[src/rtl/s2p_pkg.sv]
// Shared types and helpers for the serial-to-parallel deserialiser.
package s2p_pkg;

  typedef enum logic {
    IDLE  = 1'b0,
    SHIFT = 1'b1
  } state_e;

  // Bit-count register width, never narrower than one bit.
  function automatic int unsigned cnt_width(input int unsigned w);
    return (w > 1) ? $clog2(w) : 1;
  endfunction

endpackage

[src/rtl/s2p_shift_reg.sv]
// WIDTH-bit deserialising shift register; word_o is the value taken on the coming edge.
module s2p_shift_reg #(
  parameter int unsigned WIDTH     = 8,
  parameter bit          MSB_FIRST = 1'b0
) (
  input  logic             clk_i,
  input  logic             rst_i,
  input  logic             load_i,
  input  logic             shift_i,
  input  logic             d_i,
  output logic [WIDTH-1:0] word_o
);

  logic [WIDTH-1:0] sr_q, sr_d;

  // LSB-first enters at the top and moves down, so bit 0 ends at position 0 after WIDTH bits.
  always_comb begin
    sr_d = sr_q;
    if (load_i) begin
      sr_d = '0;
      if (MSB_FIRST) sr_d[0] = d_i;
      else           sr_d[WIDTH-1] = d_i;
    end else if (shift_i) begin
      sr_d = MSB_FIRST ? {sr_q[WIDTH-2:0], d_i} : {d_i, sr_q[WIDTH-1:1]};
    end
  end

  always_ff @(posedge clk_i) begin
    if (rst_i) sr_q <= '0;
    else       sr_q <= sr_d;
  end

  assign word_o = sr_d;

endmodule

[src/rtl/serial2parallel_gen.sv]
// Parametrised serial-to-parallel deserialiser with valid/ready output and overrun flag.
module serial2parallel_gen
  import s2p_pkg::*;
#(
  parameter int unsigned WIDTH     = 8,
  parameter bit          MSB_FIRST = 1'b0
) (
  input  logic             clk,
  input  logic             rst,
  input  logic             serial_start,
  input  logic             d,
  input  logic             d_valid,
  output logic [WIDTH-1:0] a,
  output logic             a_valid,
  input  logic             a_ready,
  output logic             end_conversion,
  output logic             busy,
  output logic             overrun
);

  localparam int unsigned CW = cnt_width(WIDTH);

  state_e           state_q;
  logic [CW-1:0]    cnt_q;
  logic [WIDTH-1:0] a_q;
  logic             a_valid_q, eoc_q, overrun_q;
  logic [WIDTH-1:0] word_d;
  logic             load, shift_en;

  assign load     = d_valid && serial_start;
  assign shift_en = d_valid && !serial_start && (state_q == SHIFT);

  s2p_shift_reg #(
    .WIDTH    (WIDTH),
    .MSB_FIRST(MSB_FIRST)
  ) u_sr (
    .clk_i  (clk),
    .rst_i  (rst),
    .load_i (load),
    .shift_i(shift_en),
    .d_i    (d),
    .word_o (word_d)
  );

  always_ff @(posedge clk) begin
    if (rst) begin
      state_q   <= IDLE;
      cnt_q     <= '0;
      a_q       <= '0;
      a_valid_q <= 1'b0;
      eoc_q     <= 1'b0;
      overrun_q <= 1'b0;
    end else begin
      eoc_q <= 1'b0;
      if (a_valid_q && a_ready) a_valid_q <= 1'b0;
      if (load) begin
        cnt_q   <= CW'(1);
        state_q <= SHIFT;
      end else if (shift_en) begin
        if (cnt_q == CW'(WIDTH - 1)) begin
          cnt_q   <= '0;
          state_q <= IDLE;
          // A consumer taking the old word on this edge frees the slot for the new one.
          if (!a_valid_q || a_ready) begin
            a_q       <= word_d;
            a_valid_q <= 1'b1;
            eoc_q     <= 1'b1;
          end else begin
            overrun_q <= 1'b1;
          end
        end else begin
          cnt_q <= cnt_q + CW'(1);
        end
      end
    end
  end

  assign a              = a_q;
  assign a_valid        = a_valid_q;
  assign end_conversion = eoc_q;
  assign busy           = (state_q == SHIFT);
  assign overrun        = overrun_q;

endmodule
[config.mk]
export PLATFORM = ihp-sg13g2
export DESIGN_NAME = serial2parallel_gen
export DESIGN_NICKNAME = d
export VERILOG_FILES = /design/src/rtl/s2p_pkg.sv /design/src/rtl/s2p_shift_reg.sv /design/src/rtl/serial2parallel_gen.sv
export SDC_FILE = /design/constraint.sdc
export NUM_CORES = 1
export LEC_CHECK = 0
export BUFFER_PORTS_ARGS = -buffer_cell sg13g2_buf_4
export CAP_MARGIN = 20
export CORE_AREA = 20 20 92 95
export DETAILED_ROUTE_END_ITERATION = 12
export DIE_AREA = 0 0 112 115
export PLACE_DENSITY = 0.71
export SLEW_MARGIN = 20
export SYNTH_ARGS = -nofsm -noshare
export SYNTH_HDL_FRONTEND = slang
export SYNTH_SLANG_ARGS = --single-unit
[constraint.sdc]
create_clock -name clk -period 1 [get_ports clk]
set_clock_uncertainty 0.2 [all_clocks]
set_input_delay 0.15 -clock clk [delete_from_list [all_inputs] [get_ports clk]]
set_output_delay 0.15 -clock clk [all_outputs]
set_load 0.1 [all_outputs]
# Word level (Yosys, flattened, before mapping)
# Index checks and enable logic that the tools add are counted.
classes:
  mux: 14
  add_sub_neg: 1
  n_reduce_logical: 14
  n_eq_ne: 1
  bitwise: 4
ops:
  columns: ["cell", "n"]
  rows:
  - ["2-to-1 mux 8 bit", 2]
  - ["2-to-1 mux 1 bit", 11]
  - ["AND reduction 4 bit", 2]
  - ["logical AND 1 bit", 4]
  - ["inverter 1 bit", 4]
  - ["nonzero test 2 bit", 2]
  - ["OR reduction 4 bit", 1]
  - ["adder 3 x 1 -> 3 bit, second input constant", 1]
  - ["equality test 3 bit, second input constant", 1]
  - ["2-to-1 mux 3 bit", 1]
  - ["logical NOT 1 bit", 2]
  - ["AND reduction 2 bit", 1]
  - ["OR reduction 2 bit", 1]
  - ["logical OR 1 bit", 1]
word_totals:
  wordCells: 42
  register_bits: 23
  input_bits: 6
  output_inout_bits: 12

# Longest topological paths before layout
# Gate-level depths: netlist of run 1.
logic_depth:
  word_depth: 6
  ltp_mapped: 5
  depth_no_buf: 4

# By module
# From an unflattened synthesis of run 1, not the netlist that was laid out.
unflattened:
  cells_unflattened: 110
  hier_area_um2: 2122.8
modules_own_cells:
  columns: ["module", "area_each_um2", "cells_each", "instances"]
  rows:
  - ["serial2parallel_gen", 1348.1, 73, 1]
  - ["s2p_shift_reg", 774.7, 37, 1]

# Worst setup path before layout of run 1
# OpenSTA, ideal clock, no wires.
synth_path:
  kind: "reg-to-reg"
  from: "register state_q (netlist: busy)"
  to: "register a_q[0] (netlist: a[0])"
  arrival_time_ns: 1.096
  path_stages_with_launch: 5
  t_required_ns: 0.674
  slack_ns: -0.422
  path_cell_list: "dfrbpq_1 -> nand2_2 -> nor4_2 -> nand2b_1 -> a21oi_1"
synth_between:
  elab_chain_len: 3
  word_cells_on_any_way: 4
  cone_classes: "mux (2); reduce/logical (2)"
synth_lines:
  columns: ["element", "line", "source"]
  rows:
  - ["from (decl)", "serial2parallel_gen.sv:23", "state_e state_q;"]
  - ["from (signal assigned)", "serial2parallel_gen.sv:47", "state_q <= IDLE;"]
  - ["from (signal assigned)", "serial2parallel_gen.sv:58", "state_q <= SHIFT;"]
  - ["from (signal assigned)", "serial2parallel_gen.sv:62", "state_q <= IDLE;"]
  - ["logical AND 1 bit *", "serial2parallel_gen.sv:31", "assign shift_en = d_valid && !serial_start && (state_q == SHIFT);"]
  - ["2-to-1 mux 8 bit", "s2p_shift_reg.sv:23", "end else if (shift_i) begin"]
  - ["2-to-1 mux 8 bit", "s2p_shift_reg.sv:19", "if (load_i) begin"]
  - ["to (signal assigned)", "serial2parallel_gen.sv:65", "a_q <= word_d;"]
  - ["to (decl)", "serial2parallel_gen.sv:25", "logic [WIDTH-1:0] a_q;"]
# Every way passes the cells marked *; elsewhere a longest branch is shown, timed or not.
# A chain may end at the register's enable or synchronous reset.

# Final worst setup path of run 1
layout_path:
  from: "register cnt_q[1]"
  to: "register a_q[1] (netlist: a[1])"
layout_between:
  elab_chain_len: 2
layout_lines:
  columns: ["element", "line", "source"]
  rows:
  - ["from (decl)", "serial2parallel_gen.sv:24", "logic [CW-1:0] cnt_q;"]
  - ["from (signal assigned)", "serial2parallel_gen.sv:72", "cnt_q <= cnt_q + CW'(1);"]
  - ["equality test 3 bit", "serial2parallel_gen.sv:60", "if (cnt_q == CW'(WIDTH - 1)) begin"]
  - ["AND reduction 4 bit (no source line)", null, null]
# No other way between the ends.

==> qor.csv, run 1 <==
metric,value,unit
run status,finished with violations,
failing checks,setup timing,
filler instances,305,
Post-Syn Instances,114,
final setup violation count,14,
routed length on Metal3,1404,µm
Yosys reg bits,23,
"Reg clk slew, reported paths",0.05,ns
Yosys top cell area share,57.35,%
Synth top cells by count,"23 x dfrbpq_1, 14 x nand2b_1, 11 x a21oi_1",
n_taps,0,
Comb pwr share,5.8,%
ANT cells,0,
maxcap violations,0,
Die H,115,µm
switching share of total power,14.91,%
total negative slack,-0.5524,ns
initial core utilization,38.26,%
initial DRC count,45,
DR vias/cell,5.081,
Detailed Place HPWL,2757,µm
share of cells above drive strength 1,22.04,%
clock buffer depth,2,
CTS root buffer,buf_4,
Total Nets Final,191,
Metal2 WL,2131,µm
Clock Sinks,23,
PD cells,647.9,nW/µm²
Switch Pwr,0.2640,mW
placement row count,19,
global-route wire length before repair,5493,µm
Placed Area,2520,µm²
CTS H-Tree Depth,2,
cell accounting for the most synthesized area,dfrbpq_1,
leakage power,162.7,nW
final worst path period share,106.9,%
DR top layer,Metal4,
yosys warns,1,
Critical Path Source Type,register,
die area,12880,µm²
RSZ-0062 raised after global routing,true,
Routed Antenna Nets,0,
DR DRC count,0,
post-synth cell types,22,
Max Transition Viols Final,0,
Sequential Power Share,71.0,%
"critical path, cell by cell",nand2_2 -> or4_1 -> buf_8 -> nand2_1 -> a21oi_2,
core area,5137,µm²
CTS tree,built,
Max Clock Freq,0.9355,GHz
worst setup margin,-0.06895,ns
final WL,3593,µm
Worst-Margin Slew,0.1820,ns
top-count cell post-synth,dfrbpq_1,
initial antenna violation count,0,
Avg WL per Cell,19.32,µm
via total after detailed routing,945,
Overflow after GRT,0,
First-pass DRT Iterations,4,
syn_area_per_cell,17.24,µm²
worst hold path type,in -> reg,
crit path DAT,0.95,ns
cell area after layout,2732,µm²
critical path class,reg -> reg,
Skew-Pair Late Insertion Delay,0.19,ns
number of port buffers,17,
Slew headroom,92.74,%
Int Power,1.506,mW
CP endpoint kind,register,
max-fanout violation count,0,
kind of cell adding the most delay to the critical path,simple AND/OR/NAND/NOR gates,
total CTS buffers,5,
vias in the first global route,951,
crit path buf inv count,1,
"Hold Vio Cnt, Final",0,
top_reg_cell synth,dfrbpq_1,
crit-path max cell delay,0.26,ns
largest net degree at the start of global routing,9,
overall routing resource usage,3.993,%
clock share of power,23.2,%
RePlAce Congestion,0.4775,
Final min period,1.069,ns
worst path required time,0.88,ns
"Cell Area, Synth",1965,µm²
maximum vdd drop,4.381,mV
Detail Route Metal4 WL,57,µm
Die X,112,µm
largest cells by area after synthesis,"dfrbpq_1 57%, nand2b_1 6.5%, a21oi_1 5.1%",
io pins,18,
Critical Path Slowest Stage Cell,or4_1,
Area growth syn-to-layout,39.06,%
sequential fraction of the synthesis area,57.35,%
CP Max Fanout,8,
## cells by family after synthesis
logic type,count (synthesis),share of synthesized area (%)
multiplexers,1,0.9235
AO/OA/AOI/OAI,29,14.30
other,1,0.3694
flip-flops,23,57.35
buffers and inverters,8,2.863
AND/OR/NAND/NOR,52,24.20
## power by group through the flow
stage / logic [mW] / registers (mW) / clock network, mW
after CTS: 0.0978 / 1.26 / 0.428
after detailed placement: 0.0902 / 1.27 / 0
final: 0.103 / 1.26 / 0.411
after floorplan: 0.0452 / 1.28 / 0
after global routing: 0.111 / 1.25 / 0.458
after global placement: 0.0879 / 1.27 / 0
## worst min-delay path, delay by kind of cell
family	cells	cell delay, ns
AOI/OAI and AO/OA	1	0.07
buffers and inverters	2	0.12
and+or+nand+nor	1	0.04
## metrics by stage
stage / power (mW) / hold WS (ns) / instances / util, % / setup slack [ns]
2_1_floorplan: 1.326 / 0.006325 / 136 / - / -0.1719
3_3_place_gp: 1.360 / 0.07435 / 169 / 49.06 / -0.09103
3_5_place_dp: 1.362 / 0.08038 / 169 / 49.06 / -0.1177
4_1_cts: 1.781 / 0.01093 / 182 / 52.10 / -0.05618
5_1_grt: 1.824 / 0.02122 / 186 / 53.20 / -0.1109
6_report: 1.770 / 0.01965 / 186 / 53.20 / -0.06895
## flip-flops by register name, indices dropped and copies added (netlist names)
name	count
a	8
a_valid	1
busy	1
cnt_q	3
end_conversion	1
overrun	1
u_sr.sr_q	8
## metal layers
layer / vias up / track usage [%]
Metal2: 411 / 11.47
Metal3: 10 / 5.440
Metal5: - / 0
Metal1: 524 / -
Metal4: 0 / 0
## repair_timing
action | in CTS | in global routing
pin swaps | 5 | 8
hold buffers | 1 | 0
resized for setup | 5 | 7
setup buffers | 4 | 5
endpoints found under the setup margin | 20 | 23
endpoints found under the hold margin | 7 | 0
## layout by cell type (no fill, tap or decap), types with 7 or more instances in the layout
cell type and n:
a21oi_1 10, a22oi_1 8, buf_1 27, buf_4 21
dfrbpq_1 20, nand2_1 7, nand2b_1 14, nor2_1 9
nor2b_1 8, o21ai_1 9, tiehi 23
## final cells by class
| cell class | count | area (µm²) | area share (%) |
|---|---|---|---|
| multi-input combinational | 82 | 796.5 | 29.15 |
| inverter | 2 | 16.33 | 0.5976 |
| sequential | 23 | 1132 | 41.43 |
| clock inverter | 1 | 5.443 | 0.1992 |
| tie | 23 | 166.9 | 6.109 |
| clock buffer | 7 | 87.09 | 3.187 |
| timing repair buffer | 48 | 528.0 | 19.32 |
## worst paths after layout
path	startpoint	endpoint	slack, ns	cells past startpoint
max	cnt_q[1]	a[1]	-0.07	5
min	serial_start	busy	0.02	4
max reg2reg	cnt_q[1]	a[1]	-0.07	5
min reg2reg	overrun	overrun	0.10	2
(Power assumes the default switching activity.)
==> run 2: changes to the inputs <==
--- a/config.mk
+++ b/config.mk
@@ -7,11 +7,12 @@
 export LEC_CHECK = 0
 export BUFFER_PORTS_ARGS = -buffer_cell sg13g2_buf_4
 export CAP_MARGIN = 20
-export CORE_AREA = 20 20 92 95
+export CORE_AREA = 20 20 94 97
 export DETAILED_ROUTE_END_ITERATION = 12
-export DIE_AREA = 0 0 112 115
-export PLACE_DENSITY = 0.71
+export DIE_AREA = 0 0 114 117
+export PLACE_DENSITY = 0.72
 export SLEW_MARGIN = 20
 export SYNTH_ARGS = -nofsm -noshare
 export SYNTH_HDL_FRONTEND = slang
+export SYNTH_HIERARCHICAL = 1
 export SYNTH_SLANG_ARGS = --single-unit
==> qor.csv, run 2 <==
metric,value,unit
Final Hold Slack,0.0009671,ns
Sequential Power Share,70.7,%
Overflow after GRT,0,
largest cells by area after synthesis,"dfrbpq_1 53%, mux2_1 15%, nor2b_1 12%",
Detailed Place HPWL,2424,µm
overall routing resource usage,3.623,%
CTS root buffer,buf_4,
Skew-Pair Late Insertion Delay,0.19,ns
Max Clock Freq,0.8367,GHz
Yosys reg bits,23,
Routed Antenna Nets,0,
placed cells,172,
worst setup margin,-0.1952,ns
"Cell Area, Synth",2123,µm²
RSZ-0062 raised after global routing,true,
Switch Pwr,0.2623,mW
CP Max Fanout,8,
initial DRC count,39,
total negative slack,-2.164,ns
n_taps,0,
initial antenna violation count,0,
Post-Syn Instances,110,
post-synth cell types,22,
Avg WL per Cell,17.43,µm
Clock Sinks,23,
Int Power,1.512,mW
Reg area,1134,µm²
worst path required time,0.88,ns
CTS tree,built,
Synth top cells by count,"27 x nor2b_1, 23 x dfrbpq_1, 18 x mux2_1",
First-pass DRT Iterations,4,
crit path DAT,1.07,ns
Post-Layout Cell Count,186,
Area growth syn-to-layout,36.24,%
area of the multi-input gates,901.8,µm²
Total Nets Final,191,
share of cells above drive strength 1,22.04,%
Final min period,1.195,ns
sequential fraction of the synthesis area,53.08,%
core area,5274,µm²
filler instances,296,
via total after detailed routing,892,
DR DRC count,0,
die area,13340,µm²
worst hold path type,in -> reg,
"Reg clk slew, reported paths",0.04,ns
most frequent cell on the critical path,mux2_1,
yosys warns,4,
CTS H-Tree Depth,2,
Critical Path Source Type,register,
Max Transition Viols Final,0,
maxcap violations,0,
final setup violation count,20,
leakage power,165.2,nW
number of port buffers,17,
PD cells,613.6,nW/µm²
cell accounting for the most synthesized area,dfrbpq_1,
placement row count,19,
crit-path max cell delay,0.19,ns
Die X,114,µm
final WL,3242,µm
io pins,18,
maximum vdd drop,7.726,mV
RePlAce Congestion,0.4531,
failing checks,setup timing,
syn_area_per_cell,19.30,µm²
DR vias/cell,4.796,
CP endpoint kind,register,
global-route wire length before repair,5205,µm
run status,finished with violations,
Critical Path Slowest Stage Cell,dfrbpq_2,
top_reg_cell synth,dfrbpq_1,
"Hold Vio Cnt, Final",0,
Die H,117,µm
Worst-Margin Slew,0.1534,ns
switching share of total power,14.78,%
vias in the first global route,908,
top-count cell post-synth,nor2b_1,
max-fanout violation count,0,
Setup WS pre-CTS,-0.2479,ns
final worst path period share,119.5,%
most frequent cells in the layout,"28 x buf_1, 25 x nor2b_1, 23 x tiehi",
ANT cells,0,
"critical path, cell by cell",nand3b_1 -> buf_4 -> inv_8 -> mux2_1 -> nor2b_2 -> nor2b_1 -> mux2_1,
total CTS buffers,5,
largest net degree at the start of global routing,9,
Slew headroom,93.88,%
critical path class,reg -> reg,
initial core utilization,40.25,%
Comb pwr share,6.0,%
clock buffer depth,2,
clock share of power,23.3,%
Yosys top cell area share,53.08,%
"commonest non-fill, non-tap cell in the layout",buf_1,
## run 2: changes by cell type after synthesis, sizes merged, moves of 5 or more
cell	delta
nor2b	+17
nor2	-5
nand2	-8
a21oi	-10
a22oi	-8
and2	+11
o21ai	-6
nand2b	-12
mux2	+17
## run 2: cell type report
| type | count | share of cell area, % |
|---|---|---|
| flip-flops and latches | 23 | 39.21 |
| clock inverters | 1 | 0.1882 |
| inverters | 3 | 1.004 |
| tie cells | 23 | 5.772 |
| multi-input cells | 78 | 31.18 |
| repair buffers | 51 | 19.64 |
| clock buffers | 7 | 3.011 |
## run 2: worst max-delay path: cells and delay by family (launching register included)
kind,cells,cell delay [ns]
flops,1,0.19
simple gates,3,0.26
buf+inv,2,0.16
mux,2,0.27
## run 2: cells by family after synthesis
| logic type | Yosys count | synth area share (%) |
|---|---|---|
| and+or+nand+nor | 55 | 24.19 |
| muxes | 18 | 15.38 |
| other | 2 | 0.6838 |
| DFF | 23 | 53.08 |
| AOI/OAI and AO/OA | 5 | 2.393 |
| buffers and inverters | 7 | 4.274 |
## run 2: power by group through the flow
stage,clock (mW),combinational [mW],sequential (mW)
6_report,0.413,0.107,1.25
5_1_grt,0.463,0.119,1.25
4_1_cts,0.425,0.101,1.25
3_5_place_dp,0,0.0945,1.27
3_3_place_gp,0,0.0929,1.27
2_1_floorplan,0,0.0519,1.28
## run 2: timing repair
action	4_1_cts	5_1_grt
setup buffers	8	9
resized for setup	2	12
endpoints found under the hold margin	2	0
hold buffers	1	0
setup endpoints to repair	20	24
pin swaps	1	3
## run 2: final timing paths
kind | cells past startpoint | to | slack [ns] | start
setup / recovery | 7 | a[4] | -0.20 | busy
hold / removal | 3 | a_valid | 0.001 | rst
setup reg to reg | 7 | a[4] | -0.20 | busy
hold reg to reg | 2 | overrun | 0.11 | overrun
## run 2: stage by stage
step | total power, mW | util [%] | instance area [µm²]
2_1_floorplan | 1.331 | - | 2283
3_3_place_gp | 1.363 | 50.88 | 2684
3_5_place_dp | 1.364 | 50.88 | 2684
4_1_cts | 1.779 | 53.53 | 2823
5_1_grt | 1.835 | 54.83 | 2892
6_report | 1.775 | 54.83 | 2892
## run 2: per-layer routing
| layer | share of wire (%) | routed length (µm) | up-vias | track usage [%] |
|---|---|---|---|---|
| Metal2 | 59 | 1920 | 374 | 10.09 |
| Metal5 | 0 | 0 | - | 0 |
| Metal4 | 2.2 | 72 | 0 | 0 |
| Metal1 | - | - | 506 | - |
| Metal3 | 38 | 1248 | 12 | 4.939 |
==> run 3: changes to the inputs <==
--- a/config.mk
+++ b/config.mk
@@ -10,7 +10,7 @@
 export CORE_AREA = 20 20 94 97
 export DETAILED_ROUTE_END_ITERATION = 12
 export DIE_AREA = 0 0 114 117
-export PLACE_DENSITY = 0.72
+export PLACE_DENSITY_LB_ADDON = 0.15
 export SLEW_MARGIN = 20
 export SYNTH_ARGS = -nofsm -noshare
 export SYNTH_HDL_FRONTEND = slang
==> qor.csv, run 3 (synthesized netlist as in run 2, its figures left out) <==
metric,value,unit
Placed Area,2664,µm²
Total Nets Final,186,
DR vias/cell,4.796,
Reg area,1129,µm²
CP endpoint kind,register,
CP Depth,7,
Final min period,1.196,ns
FF-to-FF path depth,7,
final core utilization,54.42,%
initial core utilization,40.25,%
hold path depth,3,
Clock Sinks,23,
Area growth syn-to-layout,35.21,%
via total after detailed routing,868,
Max Clock Freq,0.8364,GHz
Final Hold Slack,0.01060,ns
Slew headroom,93.84,%
n_taps,0,
io pins,18,
Avg WL per Cell,18.91,µm
initial DRC count,33,
Worst Hold End,u_sr/sr_q[7],
final setup violation count,20,
Hold Path Origin,d,
CTS root buffer,buf_4,
area of the multi-input gates,934.4,µm²
max-fanout violation count,0,
CP Max Fanout,8,
overall routing resource usage,3.941,%
final WL,3422,µm
CTS H-Tree Depth,2,
total CTS buffers,5,
final worst path period share,119.6,%
run status,finished with violations,
ANT cells,0,
worst r2r src,busy,
Critical Path Start,busy,
First-pass DRT Iterations,3,
clock buffer depth,2,
largest net degree at the start of global routing,9,
Die X,114,µm
worst path required time,0.88,ns
RePlAce Congestion,0.4636,
worst setup margin,-0.1957,ns
Skew-Pair Late Insertion Delay,0.20,ns
crit path buf inv count,2,
kind of cell adding the most delay to the critical path,multiplexers,
"critical path, cell by cell",nand3b_1 -> buf_2 -> inv_4 -> mux2_1 -> nor2b_2 -> nor2b_2 -> mux2_1,
number of port buffers,17,
maximum vdd drop,5.055,mV
CTS tree,built,
crit path DAT,1.07,ns
Worst-Margin Slew,0.1544,ns
"Reg clk slew, reported paths",0.05,ns
maxcap violations,0,
most frequent cells in the layout,"23 x tiehi, 23 x buf_1, 22 x nor2b_1, 22 x dfrbpq_1, 20 x buf_4",
initial antenna violation count,0,
core area,5274,µm²
PD cells,620.7,nW/µm²
RSZ-0062 raised after global routing,true,
global-route wire length before repair,5709,µm
failing checks,setup timing,
crit-path max cell delay,0.19,ns
leakage power,166.4,nW
filler instances,301,
Setup WS pre-CTS,-0.2296,ns
Critical Path Slowest Stage Cell,dfrbpq_2,
cell area after layout,2870,µm²
placement row count,19,
critical path class,reg -> reg,
share of cells above drive strength 1,24.31,%
Detailed Place HPWL,2578,µm
vias in the first global route,999,
worst hold path type,in -> reg,
Critical Path Source Type,register,
Die H,117,µm
Routed Antenna Nets,0,
die area,13340,µm²
r2r setup slk,-0.20,ns
RR Endpoint,a[0],
DR DRC count,0,
Overflow after GRT,0,
"Hold Vio Cnt, Final",0,
Max Transition Viols Final,0,
-- run 3: cell count changes in the layout (fill, tap and decap cells not counted), sizes merged --
cell,change
buf,-5
-- run 3: timing repair --
| item | 4_1_cts | 5_1_grt |
|---|---|---|
| pin swaps | 0 | 4 |
| endpoints found under the hold margin | 1 | 0 |
| setup buffers | 6 | 4 |
| hold buffers | 1 | 0 |
| resized for setup | 3 | 14 |
| endpoints found under the setup margin | 22 | 25 |
-- run 3: stage by stage --
stage | TNS, ns | total power, mW | std cells
after floorplan | -5.347 | 1.331 | 131
after global placement | -3.053 | 1.362 | 170
after detailed placement | -3.048 | 1.363 | 170
after CTS | -1.996 | 1.786 | 180
after global routing | -2.902 | 1.836 | 181
final | -2.052 | 1.782 | 181
-- run 3: worst max path at each step --
stage / slack (ns) / to
final: -0.20 / a[0]
after global routing: -0.24 / a[3]
after CTS: -0.18 / a[5]
after global placement: -0.22 / a[3]
after floorplan: -0.39 / a[0]
after detailed placement: -0.23 / a[5]
-- run 3: routing by layer --
layer | GRT usage, % | wire, µm | up-vias
Metal1 | - | - | 498
Metal5 | 0 | 0 | -
Metal2 | 9.846 | 1980 | 366
Metal4 | 0 | 6 | 0
Metal3 | 6.271 | 1436 | 4
-- run 3: report_power, final --
group          internal [mW]  switching [mW]
registers               1.25         0.00277
logic                 0.0491          0.0575
clock network          0.210           0.212
-- run 3: tightest hold or removal path, cell delays in order --
cell and delay (ns):
buf_4 0.06, nor2b_1 0.07, mux2_1 0.10
-- run 3: layout make-up --
class / count / share of cell area (%)
Clock buffer: 7 / 3.034
Clock inverter: 1 / 0.1896
Inverter: 3 / 0.7585
Multi-Input combinational cell: 78 / 32.55
Sequential cell: 23 / 39.32
Tie cell: 23 / 5.815
Timing Repair Buffer: 46 / 18.33
